$ cat config.mk
export PLATFORM = ihp-sg13g2
export DESIGN_NAME = pkt_stream_decoder
export DESIGN_NICKNAME = d
export VERILOG_FILES = /design/src/rtl/pkt_stream_pkg.sv /design/src/rtl/pkt_timeout_timer.sv /design/src/rtl/pkt_stream_decoder.sv
export SDC_FILE = /design/constraint.sdc
export NUM_CORES = 1
export LEC_CHECK = 0
export BUFFER_PORTS_ARGS = -buffer_cell sg13g2_buf_2
export CELL_PAD_IN_SITES_DETAIL_PLACEMENT = 1
export CELL_PAD_IN_SITES_GLOBAL_PLACEMENT = 1
export CORE_ASPECT_RATIO = 1.2
export CORE_MARGIN = 18
export CORE_UTILIZATION = 30
export CTS_CLUSTER_DIAMETER = 40
export DETAILED_ROUTE_END_ITERATION = 8
export MAX_ROUTING_LAYER = Metal4
export PLACE_DENSITY_LB_ADDON = 0.15
export SKIP_CTS_REPAIR_TIMING = 1
export SLEW_MARGIN = 20
export SYNTH_ARGS = -nofsm -noshare
export SYNTH_HDL_FRONTEND = slang
export SYNTH_SLANG_ARGS = --single-unit
$ cat constraint.sdc
create_clock -name i_clk -period 1.15 [get_ports i_clk]
set_input_delay 0.23 -clock i_clk [delete_from_list [all_inputs] [get_ports i_clk]]
set_output_delay 0.23 -clock i_clk [all_outputs]
set_load 0.05 [all_outputs]
$ cat src/rtl/pkt_stream_pkg.sv
// Shared types and helpers for the packet stream decoder: FSM state codes,
// default start-of-packet marker and command length table lookup.
package pkt_stream_pkg;

  localparam logic [7:0] DEFAULT_HEADER = 8'hF5;

  localparam int unsigned STATE_W = 3;
  typedef logic [STATE_W-1:0] state_t;

  localparam state_t ST_IDLE     = 3'd0;
  localparam state_t ST_CMD      = 3'd1;
  localparam state_t ST_PAYLOAD  = 3'd2;
  localparam state_t ST_CHECK    = 3'd3;
  localparam state_t ST_COMPLETE = 3'd4;

  // Widest length table the lookup helper accepts.
  localparam int unsigned LEN_TABLE_MAX_W = 256;

  // Payload length of command idx from a packed table of len_w-bit entries.
  function automatic int unsigned cmd_len(input logic [LEN_TABLE_MAX_W-1:0] table_bits,
                                          input int unsigned idx,
                                          input int unsigned len_w);
    logic [LEN_TABLE_MAX_W-1:0] shifted;
    shifted = table_bits >> (idx * len_w);
    return 32'(shifted) & ((32'd1 << len_w) - 32'd1);
  endfunction

endpackage

$ cat src/rtl/pkt_timeout_timer.sv
// Inter-byte idle counter: counts enabled cycles since the last clear and
// flags the cycle in which the LIMIT-th idle cycle completes (LIMIT=0: never).
module pkt_timeout_timer #(
  parameter int unsigned WIDTH = 16,
  parameter int unsigned LIMIT = 50000
) (
  input  logic clk,
  input  logic rst_n,
  input  logic clear,
  input  logic enable,
  output logic expired_c
);

  localparam logic [WIDTH-1:0] LAST = WIDTH'((LIMIT == 0) ? 0 : LIMIT - 1);

  logic [WIDTH-1:0] count;

  assign expired_c = (LIMIT != 0) && enable && !clear && (count == LAST);

  always_ff @(posedge clk or negedge rst_n) begin
    if (!rst_n) begin
      count <= '0;
    end else if (clear || !enable || expired_c) begin
      count <= '0;
    end else begin
      count <= count + WIDTH'(1);
    end
  end

endmodule

$ cat src/rtl/pkt_stream_decoder.sv
// Header/command/payload packet decoder with valid/ready output, inter-byte
// timeout and error pulses. Define PKT_CHECKSUM_EN for a trailing XOR check byte.
module pkt_stream_decoder
  import pkt_stream_pkg::*;
#(
  parameter logic [7:0]  HEADER_BYTE  = DEFAULT_HEADER,
  parameter int unsigned NUM_CMDS     = 4,
  parameter int unsigned MAX_PAYLOAD  = 4,
  localparam int unsigned LEN_W       = $clog2(MAX_PAYLOAD + 1),
  parameter logic [NUM_CMDS*LEN_W-1:0] CMD_LEN_TABLE = {3'd4, 3'd2, 3'd1, 3'd0},
  parameter logic [15:0] TIMEOUT_CYCLES = 16'd50000
) (
  input  logic                     i_clk,
  input  logic                     n_btn_rst,
  input  logic                     i_rx_stb,
  input  logic [7:0]               i_rx_byte,
  input  logic                     i_rx_err,
  input  logic                     i_ready,
  output logic                     o_valid,
  output logic [7:0]               o_cmd,
  output logic [MAX_PAYLOAD*8-1:0] o_data,
  output logic [LEN_W-1:0]         o_len,
  output logic                     o_err_cmd,
  output logic                     o_err_rx,
  output logic                     o_err_timeout,
`ifdef PKT_CHECKSUM_EN
  output logic                     o_err_chk,
`endif
  output logic                     o_overrun
);

  localparam int unsigned DATA_W = MAX_PAYLOAD * 8;

`ifdef PKT_CHECKSUM_EN
  localparam state_t AFTER_DATA = ST_CHECK;
`else
  localparam state_t AFTER_DATA = ST_COMPLETE;
`endif

  state_t             state_q, state_d;
  logic [7:0]         cmd_q, cmd_d;
  logic [LEN_W-1:0]   len_q, len_d;
  logic [LEN_W-1:0]   cnt_q, cnt_d;
  logic [DATA_W-1:0]  buf_q, buf_d;

  logic               valid_d;
  logic [7:0]         out_cmd_d;
  logic [DATA_W-1:0]  out_data_d;
  logic [LEN_W-1:0]   out_len_d;
  logic               err_cmd_d, err_rx_d, err_timeout_d, overrun_d;
`ifdef PKT_CHECKSUM_EN
  logic [7:0]         sum_q, sum_d;
  logic               err_chk_d;
`endif

  logic               good_c, bad_c, waiting_c, expired_c;
  logic [LEN_W-1:0]   new_len_c;

  assign good_c    = i_rx_stb && !i_rx_err;
  assign bad_c     = i_rx_stb && i_rx_err;
  assign waiting_c = (state_q == ST_CMD) || (state_q == ST_PAYLOAD) || (state_q == ST_CHECK);
  assign new_len_c = LEN_W'(cmd_len(LEN_TABLE_MAX_W'(CMD_LEN_TABLE), 32'(i_rx_byte), LEN_W));

  // Idle time only accrues while a packet is partially received.
  pkt_timeout_timer #(
    .WIDTH (16),
    .LIMIT (32'(TIMEOUT_CYCLES))
  ) u_timer (
    .clk       (i_clk),
    .rst_n     (n_btn_rst),
    .clear     (i_rx_stb),
    .enable    (waiting_c),
    .expired_c (expired_c)
  );

  always_comb begin
    state_d       = state_q;
    cmd_d         = cmd_q;
    len_d         = len_q;
    cnt_d         = cnt_q;
    buf_d         = buf_q;
    valid_d       = o_valid && !i_ready;
    out_cmd_d     = o_cmd;
    out_data_d    = o_data;
    out_len_d     = o_len;
    err_cmd_d     = 1'b0;
    err_rx_d      = 1'b0;
    err_timeout_d = 1'b0;
    overrun_d     = 1'b0;
`ifdef PKT_CHECKSUM_EN
    sum_d         = sum_q;
    err_chk_d     = 1'b0;
`endif

    case (state_q)
      ST_IDLE: begin
        if (good_c && (i_rx_byte == HEADER_BYTE)) state_d = ST_CMD;
      end

      ST_CMD, ST_PAYLOAD, ST_CHECK: begin
        if (bad_c) begin
          err_rx_d = 1'b1;
          state_d  = ST_IDLE;
        end else if (expired_c) begin
          err_timeout_d = 1'b1;
          state_d       = ST_IDLE;
        end else if (good_c) begin
          if (state_q == ST_CMD) begin
            if (32'(i_rx_byte) >= NUM_CMDS) begin
              err_cmd_d = 1'b1;
              state_d   = ST_IDLE;
            end else begin
              cmd_d   = i_rx_byte;
              len_d   = new_len_c;
              cnt_d   = '0;
              buf_d   = '0;
`ifdef PKT_CHECKSUM_EN
              sum_d   = i_rx_byte;
`endif
              state_d = (new_len_c == '0) ? AFTER_DATA : ST_PAYLOAD;
            end
          end else if (state_q == ST_PAYLOAD) begin
            for (int unsigned k = 0; k < MAX_PAYLOAD; k++) begin
              if (cnt_q == LEN_W'(k)) buf_d[8*k +: 8] = i_rx_byte;
            end
            cnt_d = cnt_q + LEN_W'(1);
`ifdef PKT_CHECKSUM_EN
            sum_d = sum_q ^ i_rx_byte;
`endif
            if (cnt_d == len_q) state_d = AFTER_DATA;
          end else begin
`ifdef PKT_CHECKSUM_EN
            if (i_rx_byte == sum_q) begin
              state_d = ST_COMPLETE;
            end else begin
              err_chk_d = 1'b1;
              state_d   = ST_IDLE;
            end
`else
            state_d = ST_IDLE;
`endif
          end
        end
      end

      // A held, unaccepted packet wins over the new one.
      ST_COMPLETE: begin
        if (!o_valid || i_ready) begin
          valid_d    = 1'b1;
          out_cmd_d  = cmd_q;
          out_data_d = buf_q;
          out_len_d  = len_q;
        end else begin
          overrun_d = 1'b1;
        end
        state_d = ST_IDLE;
      end

      default: state_d = ST_IDLE;
    endcase
  end

  always_ff @(posedge i_clk or negedge n_btn_rst) begin
    if (!n_btn_rst) begin
      state_q       <= ST_IDLE;
      cmd_q         <= '0;
      len_q         <= '0;
      cnt_q         <= '0;
      buf_q         <= '0;
      o_valid       <= 1'b0;
      o_cmd         <= '0;
      o_data        <= '0;
      o_len         <= '0;
      o_err_cmd     <= 1'b0;
      o_err_rx      <= 1'b0;
      o_err_timeout <= 1'b0;
      o_overrun     <= 1'b0;
`ifdef PKT_CHECKSUM_EN
      sum_q         <= '0;
      o_err_chk     <= 1'b0;
`endif
    end else begin
      state_q       <= state_d;
      cmd_q         <= cmd_d;
      len_q         <= len_d;
      cnt_q         <= cnt_d;
      buf_q         <= buf_d;
      o_valid       <= valid_d;
      o_cmd         <= out_cmd_d;
      o_data        <= out_data_d;
      o_len         <= out_len_d;
      o_err_cmd     <= err_cmd_d;
      o_err_rx      <= err_rx_d;
      o_err_timeout <= err_timeout_d;
      o_overrun     <= overrun_d;
`ifdef PKT_CHECKSUM_EN
      sum_q         <= sum_d;
      o_err_chk     <= err_chk_d;
`endif
    end
  end

endmodule
==> flow_summary.yaml, run 1 <==
hold_path:
  hold_path_class: "in2reg"
  worstHoldStart: "i_rx_stb"
  hold_depth: 3
final_layout:
  diodes: 0
  mostFrequentLayoutCells: "dfrbpq_1, buf_2, mux2_1"
  seqCellArea_sq_um: 5540
  final_common_cell: "dfrbpq_1"
  fill_cells: 1873
  area_delta_synth_final_pct: 30.8
  final_nets: 556
  multi_input_area_sq_um: 2950
  fin_util: 0.397
  drive_gt1_frac: 0.275
worst_setup_path:
  cp_top_family: "simple AND/OR/NAND/NOR gates"
  cp.depth: 6
  path_buf_inv: 1
  startpoint: "cnt_q[2]"
  path_cells: "xor2_1, nor4_1, a221oi_1, buf_2, o21ai_1, and3_1"
  rr_worst_depth: 6
  critPathRequiredTime_ns: 1.40
  cp_max_fo: 3
  cpMaxStageDelayCell: "nor4_1"
  startpoint_type: "flip-flop"
  worstPathArrival_ns: 1.34
  critPathCaptureType: "flip-flop"
  slowest_delay_ns: 0.20
  worstSetupPathType: "reg2reg"
  r2r-start: "cnt_q[2]"
detailed_routing:
  viasPerCell: 5.81
  dr_wl_metal3_mm: 6.82
  routed.top_layer: "Metal4"
  drt-total-wl_mm: 16.5
  wl_metal2_mm: 9.57
  detail-route-antenna-nets: 0
  num_vias: 3230
  drc_errors: 0
  dr_wl_metal4_um: 110
  drtIter0Drc: 79
  wl_per_cell_um: 29.7
  firstDrtPassIters: 4
floorplan:
  core_region_area_sq_um: 28800
  chipHeight_um: 223
  fp.dieArea_sq_um: 42800
  io_pins: 61
  row_count: 49
  num_tap_cells: 0
  die_w_um: 192
  start_util: 0.303
sta:
  relSlewSlack: 0.907
  drv_slew: 0
  fin_crit_ns: 1.10
  fmaxAchievable_mhz: 912
  post-route-period-util: 0.953
  hold_viol_final: 0
  rsz0062_at_grt: "no"
  setup_viol: 0
  fin_worst_skew_ns: 0.00343
  worst_pin_slew_ns: 0.233
  drv_fanout: 1
  fin_setup_tns_ns: 0
run_status:
  status: "complete, but fails checks"
  violations: "max-fanout violations"
cts:
  clockBufferDepth: 3
  cts_tree: "done"
  cts-root-buf: "buf_8"
  clock-sinks: 113
  clk_pin_slew_ns: 0.02
  cts_buffers: 49
  htreeDepth: 5
  clock_latency_ns: 0.37
job:
  cap_violations: 0
yosys:
  ys.flop_type: "dfrbpq_1"
  netlist_area_sq_um: 8740
  synth_xor_area_frac: 0.0266
  synthMuxAreaShare: 0.160
  synth_compound_area_frac: 0.0280
  synth_cell_types: 31
  ys_seq_elements: 113
  ys_warn_count: 1
  synth_cells: 366
  synth_comb_area_leader: "multiplexers"
  syn_nets: 379
  syn_area_per_cell_sq_um: 23.9
  synth_simple_gate_area_frac: 0.118
  seq_area_frac_synth: 0.633
grt:
  grtUsageTotal: 0.0754
  antenna_found_initial: 0
  overflow: 0
  grt_pass1_vias: 3693
  grt_max_degree: 17
  grt_first_pass_wirelength_mm: 25.7
pwr:
  ir_drop_mv: 9.58
  leakage_nw: 1130
  cellPowerDensity_nw_per_um2: 983
place:
  gp_congestion: 0.550
  io_buffers: 60
  dpl.hpwl_mm: 12.4
[worst reg2reg max path, stage by stage, from the launching register on]
cell      delay (ns)
dfrbpq_1        0.18
xor2_1          0.13
nor4_1          0.20
a221oi_1        0.09
buf_2           0.12
o21ai_1         0.13
and3_1          0.14
[logic make-up after synthesis]
family                    after synthesis
buffers and inverters                  25
AOI/OAI and AO/OA                      24
and+or+nand+nor                       111
xor gates and xnor gates               16
muxes                                  77
DFF                                   113
[flip-flops by register name, summed over array words and instances (netlist names), 3 cells and up]
name,count
o_len,3
state_q,3
o_data,32
cmd_q,8
cnt_q,3
len_q,3
o_cmd,8
buf_q,32
u_timer.count,16
[power breakdown]
| part | internal [W] | switching (W) | total, W |
|---|---|---|---|
| sequential | 0.00532 | 0.00000210 | 0.00532 |
| combinational | 0.0000491 | 0.000104 | 0.000153 |
| clock | 0.00415 | 0.00161 | 0.00577 |
[Yosys cell counts, types with 4 or more instances]
| cell type | number | area, sq um |
|---|---|---|
| nor2b_1 | 12 | 109 |
| nor2_1 | 26 | 189 |
| inv_1 | 9 | 49.0 |
| buf_4 | 9 | 131 |
| dfrbpq_1 | 113 | 5540 |
| nand2_1 | 18 | 131 |
| a21oi_1 | 6 | 54.4 |
| nor3_1 | 9 | 81.6 |
| xor2_1 | 10 | 145 |
| nand3_1 | 9 | 81.6 |
| nand2b_1 | 5 | 45.4 |
| o21ai_1 | 12 | 109 |
| mux2_1 | 77 | 1400 |
| nand4_1 | 8 | 87.1 |
| xnor2_1 | 6 | 87.1 |
| a221oi_1 | 4 | 58.1 |
| and2_1 | 9 | 81.6 |
[final timing paths]
check                                  end  slack, ns
worst max-delay path            state_q[2]       0.05
worst min-delay path              o_err_rx       0.05
max in group asynchronous         o_cmd[7]       0.65
min in group asynchronous         cnt_q[0]       0.21
worst min register to register    cmd_q[7]       0.28
worst max register to register  state_q[2]       0.05
[per-stage QoR]
stage | hold WS (ns) | setup slack, ns | instances | area, sq um | power (W)
after floorplan | 0.255 | -0.0568 | 366 | 8740 | 0.00539
after global placement | 0.266 | -0.115 | 489 | 9770 | 0.00552
after detailed placement | 0.270 | -0.147 | 489 | 9770 | 0.00552
after CTS | 0.0215 | 0.0207 | 553 | 11400 | 0.0113
after global routing | 0.0362 | 0.00271 | 556 | 11400 | 0.0116
final | 0.0451 | 0.0539 | 556 | 11400 | 0.0112
[layer usage]
layer,global-route usage,vias to the layer above
Metal4,0,0
Metal5,-,-
Metal1,-,1754
Metal2,0.143,1464
Metal3,0.0813,12
[area by class of cell]
cell class / count / share of cell area
clock inverter: 15 / 0.00714
multi-input combinational: 228 / 0.258
inverter: 9 / 0.00428
clock buffer: 49 / 0.132
sequential: 113 / 0.485
timing repair buffer: 142 / 0.115
Power figures use the tool's default switching activity.
==> inputs of run 2 (changes only) <==
- CELL_PAD_IN_SITES_DETAIL_PLACEMENT: 1 -> default
- CELL_PAD_IN_SITES_GLOBAL_PLACEMENT: 1 -> default
==> run 2 against run 1 <==
Cell count did not move. Flip-flop and latch count did not move. Non-clock buffer count did not move. First-iteration DRC count rose by 48%. Global-route usage fell by 0.43 points. Clock-buffer cell count did not move. Core utilization barely moved. The flow still finishes with violations (max-fanout violations). Highest routed layer unchanged. Clock skew rose by 0.020 ns. Wire length fell by 3.9%. Combinational power barely moved.
==> flow_summary.yaml, run 2 (synthesized netlist as in run 1, its figures left out) <==
floorplan:
  chipHeight_um: 223
  core_region_area_sq_um: 28800
  die_w_um: 192
  start_util: 0.303
  row_count: 49
  fp.dieArea_sq_um: 42800
  io_pins: 61
  num_tap_cells: 0
worst_setup_path:
  worstPathArrival_ns: 1.29
  rr_worst_depth: 6
  cp_max_fo: 3
  worstSetupPathType: "reg2reg"
  startpoint: "u_timer.count[7]"
  critPathRequiredTime_ns: 1.38
  critPathCaptureType: "flip-flop"
  reg2reg_slack_ns: 0.09
  worstSetupEndpoint: "u_timer.count[14]"
  r2r-start: "u_timer.count[7]"
  r2r-end: "u_timer.count[14]"
  startpoint_type: "flip-flop"
sta:
  rsz0062_at_grt: "yes"
  hold_viol_final: 0
  hold_ws_ns: 0.0540
  relSlewSlack: 0.904
  worst_pin_slew_ns: 0.241
  post-route-period-util: 0.923
  setup_viol: 0
  drv_fanout: 1
  fin_crit_ns: 1.06
  drv_slew: 0
  fin_worst_skew_ns: 0.0236
  fmaxAchievable_mhz: 942
hold_path:
  hold_path_class: "in2reg"
cts:
  clk_pin_slew_ns: 0.02
  cts-root-buf: "buf_8"
  cts_buffers: 49
  htreeDepth: 5
  clockBufferDepth: 3
  cts_tree: "done"
  clock_latency_ns: 0.37
  clock-sinks: 113
place:
  io_buffers: 60
  place_area_sq_um: 9780
  gp_congestion: 0.547
  dpl.hpwl_mm: 11.9
grt:
  grt_pass1_vias: 3543
  grt_first_pass_wirelength_mm: 24.5
  grt_max_degree: 17
  antenna_found_initial: 0
  overflow: 0
  grtUsageTotal: 0.0712
detailed_routing:
  drc_errors: 0
  wl_per_cell_um: 28.5
  viasPerCell: 5.75
  num_vias: 3197
  firstDrtPassIters: 4
  drtIter0Drc: 117
  drt-total-wl_mm: 15.8
  detail-route-antenna-nets: 0
final_layout:
  final_common_cell: "dfrbpq_1"
  area_delta_synth_final_pct: 30.7
  reg_top3: "buf_q x32, o_data x32, u_timer.count x16"
  fill_cells: 1744
  final_nets: 556
  diodes: 0
  mostFrequentLayoutCells: "dfrbpq_1, mux2_1, buf_2"
  drive_gt1_frac: 0.275
  final_area_sq_um: 11400
job:
  cap_violations: 0
run_status:
  violations: "max-fanout violations"
  status: "complete, but fails checks"
pwr:
  ir_drop_mv: 5.97
  leakage_nw: 1170
  cellPowerDensity_nw_per_um2: 982
[run 2: final cells by class]
type | instances | area (sq um) | area share
clock buffer | 49 | 1500 | 0.132
clock inverter | 15 | 81.6 | 0.00715
inverter | 9 | 49.0 | 0.00429
multi-input combinational | 228 | 2940 | 0.257
sequential | 113 | 5540 | 0.485
timing repair buffer | 142 | 1310 | 0.115
[run 2: worst min-delay path by stage]
| stage | from | to | slack (ns) | cells after the start |
|---|---|---|---|---|
| after floorplan | cmd_q[2] | cmd_q[2] | 0.25 | 1 |
| after global placement | cmd_q[4] | cmd_q[4] | 0.27 | 1 |
| after detailed placement | cmd_q[4] | cmd_q[4] | 0.27 | 1 |
| after CTS | i_rx_stb | o_err_rx | 0.04 | 3 |
| after global routing | i_rx_stb | o_err_rx | 0.05 | 3 |
| final | i_rx_stb | o_err_rx | 0.05 | 3 |
[run 2: critical path, cell delays in order (launching register included)]
cell      delay, ns
dfrbpq_1       0.21
nand4_1        0.21
nor4_2         0.19
buf_2          0.13
nand2_1        0.06
xnor2_1        0.10
nor2_1         0.05
[run 2: metrics by stage]
step / setup TNS (ns) / utilization / total power [W] / worst slack (ns) / std cells
after floorplan: -0.380 / - / 0.00539 / -0.0568 / 366
after global placement: -6.29 / 0.339 / 0.00551 / -0.147 / 488
after detailed placement: -5.55 / 0.340 / 0.00552 / -0.153 / 489
after CTS: -1.06 / 0.395 / 0.0113 / -0.0448 / 553
after global routing: -0.0493 / 0.397 / 0.0115 / -0.0279 / 556
final: 0 / 0.397 / 0.0112 / 0.0880 / 556
[run 2: routing by layer]
metal	wire, um	global-route usage
Metal5	0	-
Metal4	299	0
Metal3	6490	0.0764
Metal2	9060	0.135
[run 2: where the power goes]
| group | total (W) | switching, W | internal [W] |
|---|---|---|---|
| clock | 0.00575 | 0.00159 | 0.00415 |
| sequential | 0.00532 | 0.00000204 | 0.00532 |
| combinational | 0.000151 | 0.000101 | 0.0000491 |
==> inputs of run 3 (changes only) <==
- CORE_ASPECT_RATIO: 1.2 -> 0.7
- RECOVER_POWER: default -> 50
==> run 3 against run 2 <==
The flow still finishes with violations (max-fanout violations). Register-to-register slack worse by 0.04 ns. Via count is 2.6% higher. Wire length is 5.4% higher. Core utilization is 0.29 points higher. First-iteration DRC count is 12% higher. Maximum frequency is 3.7% lower. Critical path depth stayed put. Combinational power is 7% lower. Clock-buffer cell count stayed put. Highest routed layer unchanged. Largest power group unchanged. Sequential power hardly changed. Global-route usage is 0.42 points higher.
==> flow_summary.yaml, run 3 (synthesized netlist as in run 1, its figures left out) <==
hold_path:
  hold_path_class: "in2reg"
  hold_depth: 3
final_layout:
  diodes: 0
  reg_top3: "buf_q x32, o_data x32, u_timer.count x16"
  fin_cells: 557
  drive_gt1_frac: 0.255
  area_delta_synth_final_pct: 30.1
  final_common_cell: "dfrbpq_1"
  mostFrequentLayoutCells: "dfrbpq_1, mux2_1, buf_1"
  final_nets: 557
detailed_routing:
  wl_per_cell_um: 30.0
  detail-route-antenna-nets: 0
  drtIter0Drc: 131
  drc_errors: 0
  viasPerCell: 5.89
  firstDrtPassIters: 4
  drt-total-wl_mm: 16.7
  num_vias: 3281
floorplan:
  start_util: 0.307
  die_w_um: 240
  chipHeight_um: 179
  fp.dieArea_sq_um: 42900
  io_pins: 61
  core_region_area_sq_um: 28500
  num_tap_cells: 0
  row_count: 37
run_status:
  status: "complete, but fails checks"
  violations: "max-fanout violations"
worst_setup_path:
  critPathCaptureType: "flip-flop"
  worstSetupEndpoint: "buf_q[25]"
  startpoint: "state_q[0]"
  r2r-start: "state_q[0]"
  r2r-end: "buf_q[25]"
  reg2reg_slack_ns: 0.05
  worstPathArrival_ns: 1.35
  startpoint_type: "flip-flop"
  critPathRequiredTime_ns: 1.39
  cp_max_fo: 8
  worstSetupPathType: "reg2reg"
  rr_worst_depth: 6
pwr:
  leakage_nw: 1150
  ir_drop_mv: 17.3
  cellPowerDensity_nw_per_um2: 989
  finalPower_w: 0.0112
place:
  gp_congestion: 0.597
  dp_slack_ns: -0.163
  io_buffers: 60
  dp.cells: 488
  dpl.hpwl_mm: 12.2
sta:
  hold_viol_final: 0
  post-route-period-util: 0.959
  drv_slew: 0
  setup_viol: 0
  fin_setup_tns_ns: 0
  drv_fanout: 1
  rsz0062_at_grt: "yes"
  layout_setup_ws_ns: 0.0473
  fin_worst_skew_ns: 0.0118
  fmaxAchievable_mhz: 907
  fin_crit_ns: 1.10
  relSlewSlack: 0.899
  worst_pin_slew_ns: 0.253
grt:
  grt_pass1_vias: 3713
  grt_first_pass_wirelength_mm: 25.7
  antenna_found_initial: 0
  overflow: 0
  grtUsageTotal: 0.0753
  grt_max_degree: 17
cts:
  cts_tree: "done"
  cts-root-buf: "buf_8"
  clock_latency_ns: 0.37
  clk_pin_slew_ns: 0.02
  cts_buffers: 49
  clock-sinks: 113
  clockBufferDepth: 3
  htreeDepth: 5
job:
  cap_violations: 0
## run 3: cell types whose count changed in the layout (fill, tap and decap cells not counted), sizes merged
cell and change:
buf +1
## run 3: routing by layer
layer / track usage / routed length (um) / share of wire / vias up
Metal4: 0 / 69 / 0.0041 / 0
Metal3: 0.102 / 8740 / 0.52 / 22
Metal2: 0.115 / 7900 / 0.47 / 1510
Metal1: - / - / - / 1749
Metal5: - / 0 / 0 / -
## run 3: final cells by class
cell class / count / area, sq um
Fill cell: 1715 / 17100
Sequential cell: 113 / 5540
Multi-Input combinational cell: 228 / 2960
Clock buffer: 49 / 1500
Timing Repair Buffer: 143 / 1240
Clock inverter: 15 / 81.6
Inverter: 9 / 50.8
## run 3: stage by stage
step	cell area, sq um	hold slack [ns]	utilization
floorplan	8740	0.255	-
detailed placement	9730	0.268	0.342
global placement	9730	0.265	0.342
CTS	11300	0.0319	0.397
global route	11400	0.0296	0.400
finish	11400	0.0554	0.400
## run 3: worst min-delay path by stage
stage / slack [ns] / end / from
after floorplan: 0.25 / cmd_q[2] / cmd_q[2]
final: 0.06 / o_err_rx / i_rx_stb
after detailed placement: 0.27 / cmd_q[2] / cmd_q[2]
after global placement: 0.27 / cmd_q[6] / cmd_q[6]
after global routing: 0.03 / o_err_rx / i_rx_stb
after CTS: 0.03 / o_err_rx / i_rx_stb
## run 3: worst max-delay path, stage by stage (launching register included)
cell and delay [ns]:
dfrbpq_1 0.24, nand2b_1 0.12, buf_1 0.12, nor3_1 0.06, o21ai_1 0.11, buf_4 0.16
mux2_1 0.17
## run 3: power by group
group / switching [W] / internal [W]
Sequential: 0.00000259 / 0.00532
Clock: 0.00163 / 0.00415
Combinational: 0.000102 / 0.0000391
